==> src/rtl/alarm_pkg.sv <==
// Shared types and constants for the alarm trigger block.
package alarm_pkg;

  localparam int unsigned BCD_W    = 4;
  localparam int unsigned N_DIGITS = 6;
  localparam int unsigned TIME_W   = BCD_W * N_DIGITS;

  typedef logic [TIME_W-1:0] bcd_time_t;

  typedef enum logic [1:0] {
    IDLE   = 2'd0,
    RING   = 2'd1,
    SNOOZE = 2'd2
  } state_t;

endpackage

==> src/rtl/alarm_trigger_if.sv <==
// Control/status bundle between the clock front end and the alarm trigger.
interface alarm_trigger_if;
  import alarm_pkg::*;

  logic      tick_1hz;
  bcd_time_t time_bcd;
  bcd_time_t alarm_bcd;
  logic      alarm_en;
  logic      snooze;
  logic      dismiss;
  logic      ringing;
  logic      snoozing;
  logic      buzzer;
  logic [1:0] snooze_cnt;

  modport master (
    output tick_1hz, time_bcd, alarm_bcd, alarm_en, snooze, dismiss,
    input  ringing, snoozing, buzzer, snooze_cnt
  );

  modport slave (
    input  tick_1hz, time_bcd, alarm_bcd, alarm_en, snooze, dismiss,
    output ringing, snoozing, buzzer, snooze_cnt
  );

endinterface

==> src/rtl/alarm_match.sv <==
// Time/alarm comparator producing a one-cycle trigger on the match rising edge.
module alarm_match
  import alarm_pkg::*;
(
  input  logic      clk,
  input  logic      reset_n,
  input  bcd_time_t time_bcd,
  input  bcd_time_t alarm_bcd,
  input  logic      alarm_en,
  output logic      trigger
);

  logic match;
  logic match_q;
  logic primed;

  assign match = (time_bcd == alarm_bcd);

  // The first sample after reset only loads match_q, so an alarm time that is
  // already showing when reset releases does not count as a fresh match edge.
  always_ff @(posedge clk or negedge reset_n) begin
    if (!reset_n) begin
      match_q <= 1'b0;
      primed  <= 1'b0;
    end else begin
      match_q <= match;
      primed  <= 1'b1;
    end
  end

  assign trigger = match & ~match_q & alarm_en & primed;

endmodule

==> src/rtl/alarm_trigger.sv <==
// Alarm ringing controller: trigger FSM, snooze/timeout counters, buzzer divider.
module alarm_trigger
  import alarm_pkg::*;
#(
  parameter int unsigned SNOOZE_SEC       = 300,
  parameter int unsigned RING_TIMEOUT_SEC = 60,
  parameter int unsigned MAX_SNOOZE       = 3,
  parameter int unsigned BEEP_HALF        = 50000
) (
  input logic            clk,
  input logic            reset_n,
  alarm_trigger_if.slave bus
);

  localparam int unsigned RING_W = (RING_TIMEOUT_SEC > 1) ? $clog2(RING_TIMEOUT_SEC) : 1;
  localparam int unsigned SNZ_W  = (SNOOZE_SEC > 0) ? $clog2(SNOOZE_SEC + 1) : 1;
  localparam int unsigned DIV_W  = (BEEP_HALF > 1) ? $clog2(BEEP_HALF) : 1;

  localparam logic [RING_W-1:0] RING_LAST = RING_W'(RING_TIMEOUT_SEC - 1);
  localparam logic [SNZ_W-1:0]  SNZ_LOAD  = SNZ_W'(SNOOZE_SEC);
  localparam logic [DIV_W-1:0]  DIV_LAST  = DIV_W'(BEEP_HALF - 1);
  localparam logic [1:0]        CNT_MAX   = 2'(MAX_SNOOZE);

  state_t            state, state_n;
  logic [RING_W-1:0] ring_sec, ring_sec_n;
  logic [SNZ_W-1:0]  snz_sec, snz_sec_n;
  logic [1:0]        cnt, cnt_n;
  logic [DIV_W-1:0]  div;
  logic              ringing_r;
  logic              snoozing_r;
  logic              buzzer_r;
  logic              trigger;

  alarm_match u_match (
    .clk       (clk),
    .reset_n   (reset_n),
    .time_bcd  (bus.time_bcd),
    .alarm_bcd (bus.alarm_bcd),
    .alarm_en  (bus.alarm_en),
    .trigger   (trigger)
  );

  // Next-state and counter updates; priority is enable, dismiss, snooze, tick.
  always_comb begin
    state_n    = state;
    ring_sec_n = ring_sec;
    snz_sec_n  = snz_sec;
    cnt_n      = cnt;
    if (!bus.alarm_en) begin
      state_n = IDLE;
    end else begin
      case (state)
        IDLE: begin
          if (trigger) begin
            state_n    = RING;
            cnt_n      = '0;
            ring_sec_n = '0;
          end
        end
        RING: begin
          if (bus.dismiss) begin
            state_n = IDLE;
          end else if (bus.snooze && (cnt < CNT_MAX)) begin
            state_n   = SNOOZE;
            cnt_n     = cnt + 2'd1;
            snz_sec_n = SNZ_LOAD;
          end else if (bus.tick_1hz) begin
            if (ring_sec == RING_LAST) begin
              state_n = IDLE;
            end else begin
              ring_sec_n = ring_sec + RING_W'(1);
            end
          end
        end
        SNOOZE: begin
          if (bus.dismiss) begin
            state_n = IDLE;
          end else if (bus.tick_1hz) begin
            if (snz_sec <= SNZ_W'(1)) begin
              state_n    = RING;
              ring_sec_n = '0;
              snz_sec_n  = '0;
            end else begin
              snz_sec_n = snz_sec - SNZ_W'(1);
            end
          end
        end
        default: state_n = IDLE;
      endcase
    end
  end

  // State, counters and the registered status outputs.
  always_ff @(posedge clk or negedge reset_n) begin
    if (!reset_n) begin
      state      <= IDLE;
      ring_sec   <= '0;
      snz_sec    <= '0;
      cnt        <= '0;
      ringing_r  <= 1'b0;
      snoozing_r <= 1'b0;
    end else begin
      state      <= state_n;
      ring_sec   <= ring_sec_n;
      snz_sec    <= snz_sec_n;
      cnt        <= cnt_n;
      ringing_r  <= (state_n == RING);
      snoozing_r <= (state_n == SNOOZE);
    end
  end

  // Buzzer divider: cleared on entry to and exit from RING, so the tone always
  // starts with a fresh high phase one cycle after ringing asserts.
  always_ff @(posedge clk or negedge reset_n) begin
    if (!reset_n) begin
      div      <= '0;
      buzzer_r <= 1'b0;
    end else if ((state == RING) && (state_n == RING)) begin
      if (div == '0) begin
        buzzer_r <= ~buzzer_r;
      end
      div <= (div == DIV_LAST) ? '0 : div + DIV_W'(1);
    end else begin
      div      <= '0;
      buzzer_r <= 1'b0;
    end
  end

  assign bus.ringing    = ringing_r;
  assign bus.snoozing   = snoozing_r;
  assign bus.buzzer     = buzzer_r;
  assign bus.snooze_cnt = cnt;

endmodule

==> src/flat_wrapper.sv <==
// flat-port wrapper written by rule: the top's interface ports become plain ports
module alarm_trigger_flat import alarm_pkg::*;
#(
  parameter int unsigned SNOOZE_SEC       = 300,
  parameter int unsigned RING_TIMEOUT_SEC = 60,
  parameter int unsigned MAX_SNOOZE       = 3,
  parameter int unsigned BEEP_HALF        = 50000
)
  (clk, reset_n, bus_tick_1hz, bus_time_bcd, bus_alarm_bcd, bus_alarm_en, bus_snooze, bus_dismiss, bus_ringing, bus_snoozing, bus_buzzer, bus_snooze_cnt);
  alarm_trigger_if bus_i ();
  input logic clk;
  input logic reset_n;
  input wire logic [$bits(bus_i.tick_1hz)-1:0] bus_tick_1hz;
  input wire logic [$bits(bus_i.time_bcd)-1:0] bus_time_bcd;
  input wire logic [$bits(bus_i.alarm_bcd)-1:0] bus_alarm_bcd;
  input wire logic [$bits(bus_i.alarm_en)-1:0] bus_alarm_en;
  input wire logic [$bits(bus_i.snooze)-1:0] bus_snooze;
  input wire logic [$bits(bus_i.dismiss)-1:0] bus_dismiss;
  output wire logic [$bits(bus_i.ringing)-1:0] bus_ringing;
  output wire logic [$bits(bus_i.snoozing)-1:0] bus_snoozing;
  output wire logic [$bits(bus_i.buzzer)-1:0] bus_buzzer;
  output wire logic [$bits(bus_i.snooze_cnt)-1:0] bus_snooze_cnt;
  assign bus_i.tick_1hz = bus_tick_1hz;
  assign bus_i.time_bcd = bus_time_bcd;
  assign bus_i.alarm_bcd = bus_alarm_bcd;
  assign bus_i.alarm_en = bus_alarm_en;
  assign bus_i.snooze = bus_snooze;
  assign bus_i.dismiss = bus_dismiss;
  assign bus_ringing = bus_i.ringing;
  assign bus_snoozing = bus_i.snoozing;
  assign bus_buzzer = bus_i.buzzer;
  assign bus_snooze_cnt = bus_i.snooze_cnt;
  alarm_trigger #(.SNOOZE_SEC(SNOOZE_SEC), .RING_TIMEOUT_SEC(RING_TIMEOUT_SEC), .MAX_SNOOZE(MAX_SNOOZE), .BEEP_HALF(BEEP_HALF)) u_core (.clk(clk), .reset_n(reset_n), .bus(bus_i));
endmodule
==> config.mk <==
export PLATFORM = ihp-sg13g2
export DESIGN_NAME = alarm_trigger_flat
export DESIGN_NICKNAME = d
export VERILOG_FILES = /design/src/rtl/alarm_pkg.sv /design/src/rtl/alarm_trigger_if.sv /design/src/rtl/alarm_match.sv /design/src/rtl/alarm_trigger.sv /design/src/flat_wrapper.sv
export SDC_FILE = /design/constraint.sdc
export NUM_CORES = 1
export LEC_CHECK = 0
export BUFFER_PORTS_ARGS = -buffer_cell sg13g2_buf_2
export CORE_ASPECT_RATIO = 1.5
export CORE_MARGIN = 22
export CORE_UTILIZATION = 45
export DETAILED_ROUTE_END_ITERATION = 6
export GPL_ROUTABILITY_DRIVEN = 1
export PLACE_DENSITY = 0.69
export SETUP_SLACK_MARGIN = 0.4
export SYNTH_ARGS = -nofsm -noshare
export SYNTH_HDL_FRONTEND = slang
export SYNTH_SLANG_ARGS = --single-unit
==> constraint.sdc <==
create_clock -name clk -period 1.4 [get_ports clk]
set_input_delay 0.14 -clock clk [delete_from_list [all_inputs] [get_ports clk]]
set_output_delay 0.14 -clock clk [all_outputs]
set_load 0.05 [all_outputs]
==> results of run 1 <==
==> how the worst max path moves through the flow <==
stage	endpoint	slack [ps]	cells past startpoint
6_report	u_core.ring_sec[5]$_DFFE_PN0P_	210	8
5_1_grt	u_core.snz_sec[2]$_DFFE_PN0P_	130	10
4_1_cts	u_core.ring_sec[5]$_DFFE_PN0P_	220	8
3_5_place_dp	u_core.ring_sec[5]$_DFFE_PN0P_	90	6
3_3_place_gp	u_core.ring_sec[5]$_DFFE_PN0P_	90	6
2_1_floorplan	u_core.div[15]$_DFF_PN0_	190	6
==> kinds of logic (layout without fill, tap and decap cells) <==
group	after synthesis	count (layout)	synth area share, %
compound gates	38	38	9.70
xor+xnor	40	40	14.4
buf+inv	16	138	2.34
flops	38	38	46.1
other cells	1	1	0.180
simple gates	124	124	27.3
==> cell type report <==
cell class | count | area share (%)
multi-input combinational | 202 | 42.0
sequential | 38 | 34.7
timing repair buffer | 109 | 18.7
clock buffer | 14 | 3.06
inverter | 13 | 1.30
clock inverter | 2 | 0.199
tie | 1 | 0.133
==> Yosys cell counts, types with 8 or more instances <==
library cell / n / share of area [%]
and2_1: 9 / 2.0
dfrbpq_1: 38 / 46
inv_1: 13 / 1.8
nand2_1: 20 / 3.6
nand2b_1: 11 / 2.5
nand3_1: 8 / 1.8
nor2_1: 35 / 6.3
nor3_1: 11 / 2.5
nor4_1: 12 / 3.2
o21ai_1: 20 / 4.5
xnor2_1: 8 / 2.9
xor2_1: 32 / 12
==> state kept, by name, indices dropped and copies added (netlist names) <==
register                flops
u_core.bus.snoozing         1
u_core.bus.snooze_cnt       2
u_core.u_match.match_q      1
u_core.bus.buzzer           1
u_core.u_match.primed       1
u_core.div                 16
u_core.ring_sec             6
u_core.snz_sec              9
u_core.state                1
==> per-layer routing <==
metal	share of wire [%]	track usage, %
Metal2	56	17.0
Metal3	42	9.38
Metal4	2.0	0
Metal5	0	0
==> critical path: stages, from the launching register on <==
cell and delay (ps):
dfrbpq_2 200, nor4_2 180, buf_2 120, and2_1 100
a221oi_1 70, buf_2 140, or3_1 140, a21oi_2 60
a21o_1 70
==> report_power, final <==
part	switching, mW	total, mW	internal (mW)
registers	0.0133	1.49	1.48
logic	0.0862	0.180	0.0939
clock network	0.262	0.542	0.280
total	0.362	2.22	1.86
==> repair_timing <==
item / 4_1_cts / 5_1_grt
pin swaps: 25 / 22
setup buffers: 28 / 10
gates resized for setup: 31 / 14
setup endpoints to repair: 34 / 35
==> through the flow <==
stage	worst slack, ps	area [um2]	util, %	cells	power [mW]
after detailed placement	89.9	4740	54.5	325	1.68
after global routing	133	5460	62.7	379	2.29
after global placement	93.1	4740	54.5	325	1.68
after CTS	221	5320	61.0	369	2.22
final	207	5460	62.7	379	2.22
after floorplan	186	4160	-	257	1.59
==> flow_metrics.env, run 1 <==
export IMPL_cts_root_buf="buf_4"
export IMPL_grt_remaining_overflow=0
export IMPL_synthFlopType="dfrbpq_1"
export IMPL_grt_start_max_net_pins=9
export IMPL_fin_setup_tns_ps=0
export IMPL_htree_levels=3
export IMPL_nWellTaps=0
export IMPL_wl_per_cell_um=23.2
export IMPL_area_delta_synth_final_pct=35.2
export IMPL_grt_antenna_before_repair=0
export IMPL_wl_metal2_um=4950
export IMPL_outcome="finished clean"
export IMPL_gp_congestion=0.591
export IMPL_grt_use_total_pct=6.39
export IMPL_dp_hpwl_um=6640
export IMPL_io_buffers=58
export IMPL_clockBufferDepth=2
export IMPL_io_pins=59
export IMPL_rsz0062_at_grt="true"
export IMPL_dr_pass1_iters=4
export IMPL_path_clk_slew_ps=50
export IMPL_ctsHoldBuffers=0
export IMPL_synth_seq_cells=38
export IMPL_skew_ps=7.31
export IMPL_layout_nets=428
export IMPL_synth_cell_types=27
export IMPL_worst_setup_path_end_kind="register"
export IMPL_fmax_mhz=838
export IMPL_hold_viol=0
export IMPL_hold_path_startpoint="bus_dismiss"
export IMPL_die_x_um=121
export IMPL_drv_fanout=0
export IMPL_worst_r2r_endpoint="u_core.ring_sec[5]$_DFFE_PN0P_"
export IMPL_reg2reg_slack_ps=210
export IMPL_drive_above_1_share_pct=38.5
export IMPL_register_area_um2=1890
export IMPL_antennaDiodeCount=0
export IMPL_fp_coreArea_um2=8710
export IMPL_crit_arrival_ps=1310
export IMPL_r2r_start="u_core.snz_sec[6]$_DFFE_PN0P_"
export IMPL_fin_crit_sh_pct=85.2
export IMPL_cap_violations=0
export IMPL_critPathMaxFanout=5
export IMPL_dr_total_vias=2182
export IMPL_grt_pass1_wl_um=13400
export IMPL_cts_tree="built"
export IMPL_start_kind="register"
export IMPL_slew_limit_headroom_pct=90.9
export IMPL_wl_metal4_um=177
export IMPL_ir_drop_uv=3500
export IMPL_path_class="reg2reg"
export IMPL_synth_nets=311
export IMPL_hold_path_class="in2reg"
export IMPL_slew_violations=0
export IMPL_synthCells=257
export IMPL_yosys_warnings=1
export IMPL_leakage_nw=232
export IMPL_min_delay_worst_endpoint="u_core.bus.snoozing$_DFF_PN0_"
export IMPL_critPathLaunch="u_core.snz_sec[6]$_DFFE_PN0P_"
export IMPL_syn_area_per_cell_um2=15.7
export IMPL_p_per_area_nw_per_um2=406
export IMPL_drc_errors=0
export IMPL_r2r_cells=8
export IMPL_final_common_cell="buf_2"
export IMPL_synth_area_um2=4040
export IMPL_whs_ps=51.5
export IMPL_viasPerCell=5.76
export IMPL_die_area_um2=19400
export IMPL_cts_sinks=38
export IMPL_initial_core_util_pct=46.4
export IMPL_layout_common_cells="69 x buf_2, 40 x buf_1, 32 x xor2_1"
export IMPL_wl_metal3_um=3660
export IMPL_drtIter0Drc=127
export IMPL_die_height_um=160
export IMPL_wl_um=8790
export IMPL_min_period_ps=1190
export IMPL_multi_input_area_um2=2290
export IMPL_setup_violations=0
export IMPL_required_ps=1520
export IMPL_fp_row_count=30
export IMPL_fillCellCount=474
export IMPL_insertion_delay_ps=230
export IMPL_ys_seq_area_share_pct=46.1
export IMPL_ant_nets=0
export IMPL_worstHoldPathCells=2
export IMPL_worst_pin_slew_ps=227
export IMPL_grt_pass1_vias=2077
export IMPL_cts_buffers=9
Note: power is estimated with default switching activity, not from simulation.
==> run 2, diff against run 1 <==
REMOVE_ABC_BUFFERS = 1   (was not set)
==> run 2 against run 1 <==
Effect of this change: sequential power barely moved; clock skew fell by 1.4 ps; via count fell by 1.1%; clock power fell by 9.4%; critical path type unchanged; largest power group unchanged.
==> flow_metrics.env, run 2 (same netlist as run 1, synthesis figures left out) <==
export IMPL_outcome="finished clean"
export IMPL_leakage_nw=233
export IMPL_nWellTaps=0
export IMPL_fmax_mhz=821
export IMPL_path_clk_slew_ps=40
export IMPL_crit_chain="nor4_2 > buf_2 > nand2_2 > or3_1 > a21o_1 > or2_2 > nor2_2"
export IMPL_area_delta_synth_final_pct=34.1
export IMPL_slew_limit_headroom_pct=90.7
export IMPL_clockBufferDepth=2
export IMPL_dr_total_vias=2158
export IMPL_critPathMaxFanout=6
export IMPL_p_comb_share_pct=9.0
export IMPL_cts_root_buf="buf_4"
export IMPL_required_ps=1500
export IMPL_slew_violations=0
export IMPL_ant_nets=0
export IMPL_top_regs="u_core.div x16, u_core.snz_sec x9, u_core.ring_sec x6"
export IMPL_clockPowerShare_pct=22.5
export IMPL_gp_congestion=0.601
export IMPL_fp_coreArea_um2=8710
export IMPL_grt_start_max_net_pins=9
export IMPL_io_pins=59
export IMPL_crit_arrival_ps=1320
export IMPL_fin_area_um2=5420
export IMPL_min_delay_worst_endpoint="u_core.bus.snoozing$_DFF_PN0_"
export IMPL_wl_per_cell_um=23.1
export IMPL_drv_fanout=0
export IMPL_fillCellCount=471
export IMPL_die_area_um2=19400
export IMPL_switchingPower_uw=355
export IMPL_regMostFlops="u_core.div"
export IMPL_critPathLaunch="u_core.snz_sec[4]$_DFFE_PN0P_"
export IMPL_setup_violations=0
export IMPL_die_x_um=121
export IMPL_viasPerCell=5.62
export IMPL_slowest_stage="or2_2"
export IMPL_cap_violations=0
export IMPL_reg2reg_slack_ps=180
export IMPL_skew_ps=5.90
export IMPL_insertion_delay_ps=230
export IMPL_min_period_ps=1220
export IMPL_htree_levels=3
export IMPL_postLayoutCoreUtil_pct=62.2
export IMPL_hold_viol=0
export IMPL_crit_family="simple AND/OR/NAND/NOR gates"
export IMPL_drive_above_1_share_pct=36.5
export IMPL_grt_remaining_overflow=0
export IMPL_antennaDiodeCount=0
export IMPL_cell_internal_pwr_mw=1.82
export IMPL_largest_reg_flops=16
export IMPL_worstHoldPathCells=2
export IMPL_io_buffers=58
export IMPL_pwr_share_seq_pct=68.4
export IMPL_cts_sinks=38
export IMPL_fin_crit_sh_pct=87.1
export IMPL_drc_errors=0
export IMPL_r2r_start="u_core.snz_sec[4]$_DFFE_PN0P_"
export IMPL_path_class="reg2reg"
export IMPL_ir_drop_uv=5230
export IMPL_final_common_cell="buf_2"
export IMPL_die_height_um=160
export IMPL_hold_path_startpoint="bus_dismiss"
export IMPL_r2r_cells=7
export IMPL_worst_pin_slew_ps=233
export IMPL_grt_use_total_pct=6.55
export IMPL_cts_buffers=9
export IMPL_dr_pass1_iters=4
export IMPL_drtIter0Drc=79
export IMPL_max_stage_delay_ps=210
export IMPL_whs_ps=52.9
export IMPL_dp_hpwl_um=6530
export IMPL_path_buf_inv=1
export IMPL_layout_nets=438
export IMPL_start_kind="register"
export IMPL_p_per_area_nw_per_um2=402
export IMPL_switching_share_pct=16.3
export IMPL_grt_pass1_vias=2117
export IMPL_place_area_um2=4690
export IMPL_rsz0062_at_grt="true"
export IMPL_wl_um=8870
export IMPL_hold_path_class="in2reg"
export IMPL_fin_setup_tns_ps=0
export IMPL_worst_setup_path_end_kind="register"
export IMPL_initial_core_util_pct=46.4
export IMPL_layout_common_cells="70 x buf_2, 46 x buf_1, 32 x xor2_1"
export IMPL_cts_tree="built"
export IMPL_grt_pass1_wl_um=13700
export IMPL_grt_antenna_before_repair=0
export IMPL_fp_row_count=30
export IMPL_worst_r2r_endpoint="u_core.div[4]$_DFF_PN0_"
[run 2: cell types whose count changed in the layout (fill, tap and decap cells not counted), moves of 2 or more]
cell      change
buf_1         +6
nand2_1       +3
nand2_2       -3
dfrbpq_1      +2
dfrbpq_2      -2
nor4_1        +2
nor4_2        -2
[run 2: final cells by class]
type	count	area, um2	share of cell area (%)
multi-input combinational	202	2270	41.9
sequential	38	1890	34.9
timing repair buffer	119	1040	19.2
clock buffer	9	131	2.41
inverter	13	70.8	1.31
clock inverter	2	10.9	0.201
tie	1	7.26	0.134
[run 2: worst max-delay path by stage]
stage | cells past startpoint | endpoint
final | 7 | u_core.div[4]$_DFF_PN0_
after global routing | 7 | u_core.div[4]$_DFF_PN0_
after CTS | 7 | u_core.div[14]$_DFF_PN0_
after detailed placement | 7 | u_core.ring_sec[3]$_DFFE_PN0P_
after global placement | 7 | u_core.ring_sec[1]$_DFFE_PN0P_
after floorplan | 5 | u_core.div[14]$_DFF_PN0_
[run 2: timing repair]
action,in CTS,in global routing
hold endpoints to repair,0,0
gates resized for setup,48,19
pin swaps,31,30
gates cloned,0,0
hold buffers,0,0
endpoints found under the setup margin,36,36
setup buffers,28,14
[run 2: through the flow]
| step | power (mW) | setup WS [ps] | cells |
|---|---|---|---|
| global route | 2.25 | 104 | 384 |
| floorplan | 1.58 | 90.7 | 254 |
| CTS | 2.18 | 207 | 370 |
| detailed placement | 1.68 | 20.6 | 331 |
| finish | 2.18 | 181 | 384 |
| global placement | 1.67 | 77.0 | 331 |
[run 2: per-layer routing]
layer | routed length [um] | GRT usage (%) | vias to the layer above
Metal1 | - | - | 1166
Metal2 | 5290 | 18.4 | 943
Metal3 | 3370 | 8.87 | 47
Metal4 | 199 | 0 | 2
Metal5 | 6 | 0 | -
[run 2: power by group through the flow]
| stage | Sequential [mW] | Clock, mW | Combinational (mW) |
|---|---|---|---|
| 6_report | 1.49 | 0.491 | 0.196 |
| 5_1_grt | 1.49 | 0.543 | 0.213 |
| 4_1_cts | 1.49 | 0.503 | 0.187 |
| 3_5_place_dp | 1.51 | 0 | 0.169 |
| 3_3_place_gp | 1.51 | 0 | 0.167 |
| 2_1_floorplan | 1.51 | 0 | 0.0784 |
==> run 3, diff against run 2 <==
CORE_UTILIZATION = 40   (was 45)
PLACE_DENSITY = not set   (was 0.69)
==> run 3 against run 2 <==
Effect of this change: power increased by 0.16%; combinational power about the same; sequential cell count unchanged; register-to-register slack about the same; clock power about the same; critical path type unchanged; largest cell class unchanged; highest routed layer unchanged.
==> flow_metrics.env, run 3 (same netlist as run 1, synthesis figures left out) <==
export IMPL_r2r_cells=6
export IMPL_gp_congestion=0.584
export IMPL_hold_viol=0
export IMPL_slew_limit_headroom_pct=91.0
export IMPL_io_buffers=58
export IMPL_largest_reg_flops=16
export IMPL_ctsHoldBuffers=0
export IMPL_crit_arrival_ps=1310
export IMPL_fmax_mhz=827
export IMPL_ant_nets=0
export IMPL_die_area_um2=21100
export IMPL_drtIter0Drc=95
export IMPL_cts_root_buf="buf_4"
export IMPL_nWellTaps=0
export IMPL_dpl_cell_count=330
export IMPL_leakage_nw=306
export IMPL_grt_antenna_before_repair=0
export IMPL_whs_ps=49.2
export IMPL_start_kind="register"
export IMPL_stdcell_count=381
export IMPL_worst_setup_path_end_kind="register"
export IMPL_ir_drop_uv=3830
export IMPL_outcome="finished clean"
export IMPL_regMostFlops="u_core.div"
export IMPL_layout_nets=435
export IMPL_worstHoldPathCells=2
export IMPL_critPathMaxFanout=6
export IMPL_cts_tree="built"
export IMPL_grt_pass1_wl_um=13800
export IMPL_min_period_ps=1210
export IMPL_cts_buffers=9
export IMPL_fp_row_count=32
export IMPL_drc_errors=0
export IMPL_cap_violations=0
export IMPL_skew_ps=7.72
export IMPL_dr_total_vias=2207
export IMPL_required_ps=1510
export IMPL_setup_violations=0
export IMPL_initial_core_util_pct=40.9
export IMPL_post_place_ws_ps=52.9
export IMPL_fp_coreArea_um2=9870
export IMPL_layout_setup_ws_ps=191
export IMPL_io_pins=59
export IMPL_clockBufferDepth=2
export IMPL_antennaDiodeCount=0
export IMPL_p_per_area_nw_per_um2=409
export IMPL_fin_crit_sh_pct=86.3
export IMPL_area_delta_synth_final_pct=32.2
export IMPL_rsz0062_at_grt="true"
export IMPL_drive_above_1_share_pct=34.6
export IMPL_wl_um=8970
export IMPL_top_regs="u_core.div x16, u_core.snz_sec x9, u_core.ring_sec x6"
export IMPL_die_height_um=167
export IMPL_layout_common_cells="70 x buf_2, 45 x buf_1, 32 x xor2_1"
export IMPL_viasPerCell=5.79
export IMPL_grt_use_total_pct=5.99
export IMPL_hold_path_class="in2reg"
export IMPL_drv_fanout=0
export IMPL_path_clk_slew_ps=40
export IMPL_grt_pass1_vias=2157
export IMPL_grt_remaining_overflow=0
export IMPL_grt_start_max_net_pins=9
export IMPL_worst_pin_slew_ps=226
export IMPL_final_common_cell="buf_2"
export IMPL_path_class="reg2reg"
export IMPL_cts_sinks=38
export IMPL_htree_levels=3
export IMPL_fin_setup_tns_ps=0
export IMPL_dr_pass1_iters=4
export IMPL_dp_hpwl_um=6680
export IMPL_slew_violations=0
export IMPL_die_x_um=126
export IMPL_insertion_delay_ps=230
export IMPL_wl_per_cell_um=23.5
run 3: what timing repair did:
action	4_1_cts	5_1_grt
gates resized for setup	40	20
endpoints found under the setup margin	34	36
pin swaps	29	22
setup buffers	25	15
run 3: worst max-delay path, stage by stage, from the launching register on:
cell and delay (ps):
dfrbpq_2 200, nor4_2 220, nand2_2 100, or3_1 170, a21o_1 140, or2_2 200
nor2_1 60
run 3: final cells by class:
type	instances	area, um2
Inverter	13	70.8
Clock inverter	2	10.9
Sequential cell	38	1890
Timing Repair Buffer	116	985
Tie cell	1	7.26
Multi-Input combinational cell	202	2240
Clock buffer	9	131
Fill cell	574	4530
run 3: per-stage QoR:
| step | area (um2) | utilization, % | total power, mW |
|---|---|---|---|
| 2_1_floorplan | 4020 | - | 1.58 |
| 3_3_place_gp | 4670 | 47.4 | 1.67 |
| 3_5_place_dp | 4670 | 47.4 | 1.68 |
| 4_1_cts | 5140 | 52.1 | 2.18 |
| 5_1_grt | 5340 | 54.1 | 2.26 |
| 6_report | 5340 | 54.1 | 2.18 |
run 3: final timing paths:
kind / start / to / slack (ps)
setup / recovery: u_core.snz_sec[4]$_DFFE_PN0P_ / u_core.div[14]$_DFF_PN0_ / 190
hold / removal: bus_dismiss / u_core.bus.snoozing$_DFF_PN0_ / 50
hold reg to reg: u_core.snz_sec[7]$_DFFE_PN0P_ / u_core.snz_sec[7]$_DFFE_PN0P_ / 310
min in group asynchronous: reset_n / u_core.ring_sec[4]$_DFFE_PN0P_ / 120
setup reg to reg: u_core.snz_sec[4]$_DFFE_PN0P_ / u_core.div[14]$_DFF_PN0_ / 190
max in group asynchronous: reset_n / u_core.div[14]$_DFF_PN0_ / 820
run 3: power breakdown:
group	switching (mW)	total (mW)	internal [mW]
Combinational	0.0967	0.199	0.102
Sequential	0.00948	1.49	1.48
Clock	0.250	0.490	0.240
Total	0.356	2.18	1.83
run 3: per-layer routing:
| metal | vias to the layer above | wire length [um] | GRT usage, % |
|---|---|---|---|
| Metal4 | 3 | 314 | 0.220 |
| Metal3 | 60 | 3540 | 8.56 |
| Metal1 | 1162 | - | - |
| Metal5 | - | 6 | 0 |
| Metal2 | 982 | 5110 | 16.1 |
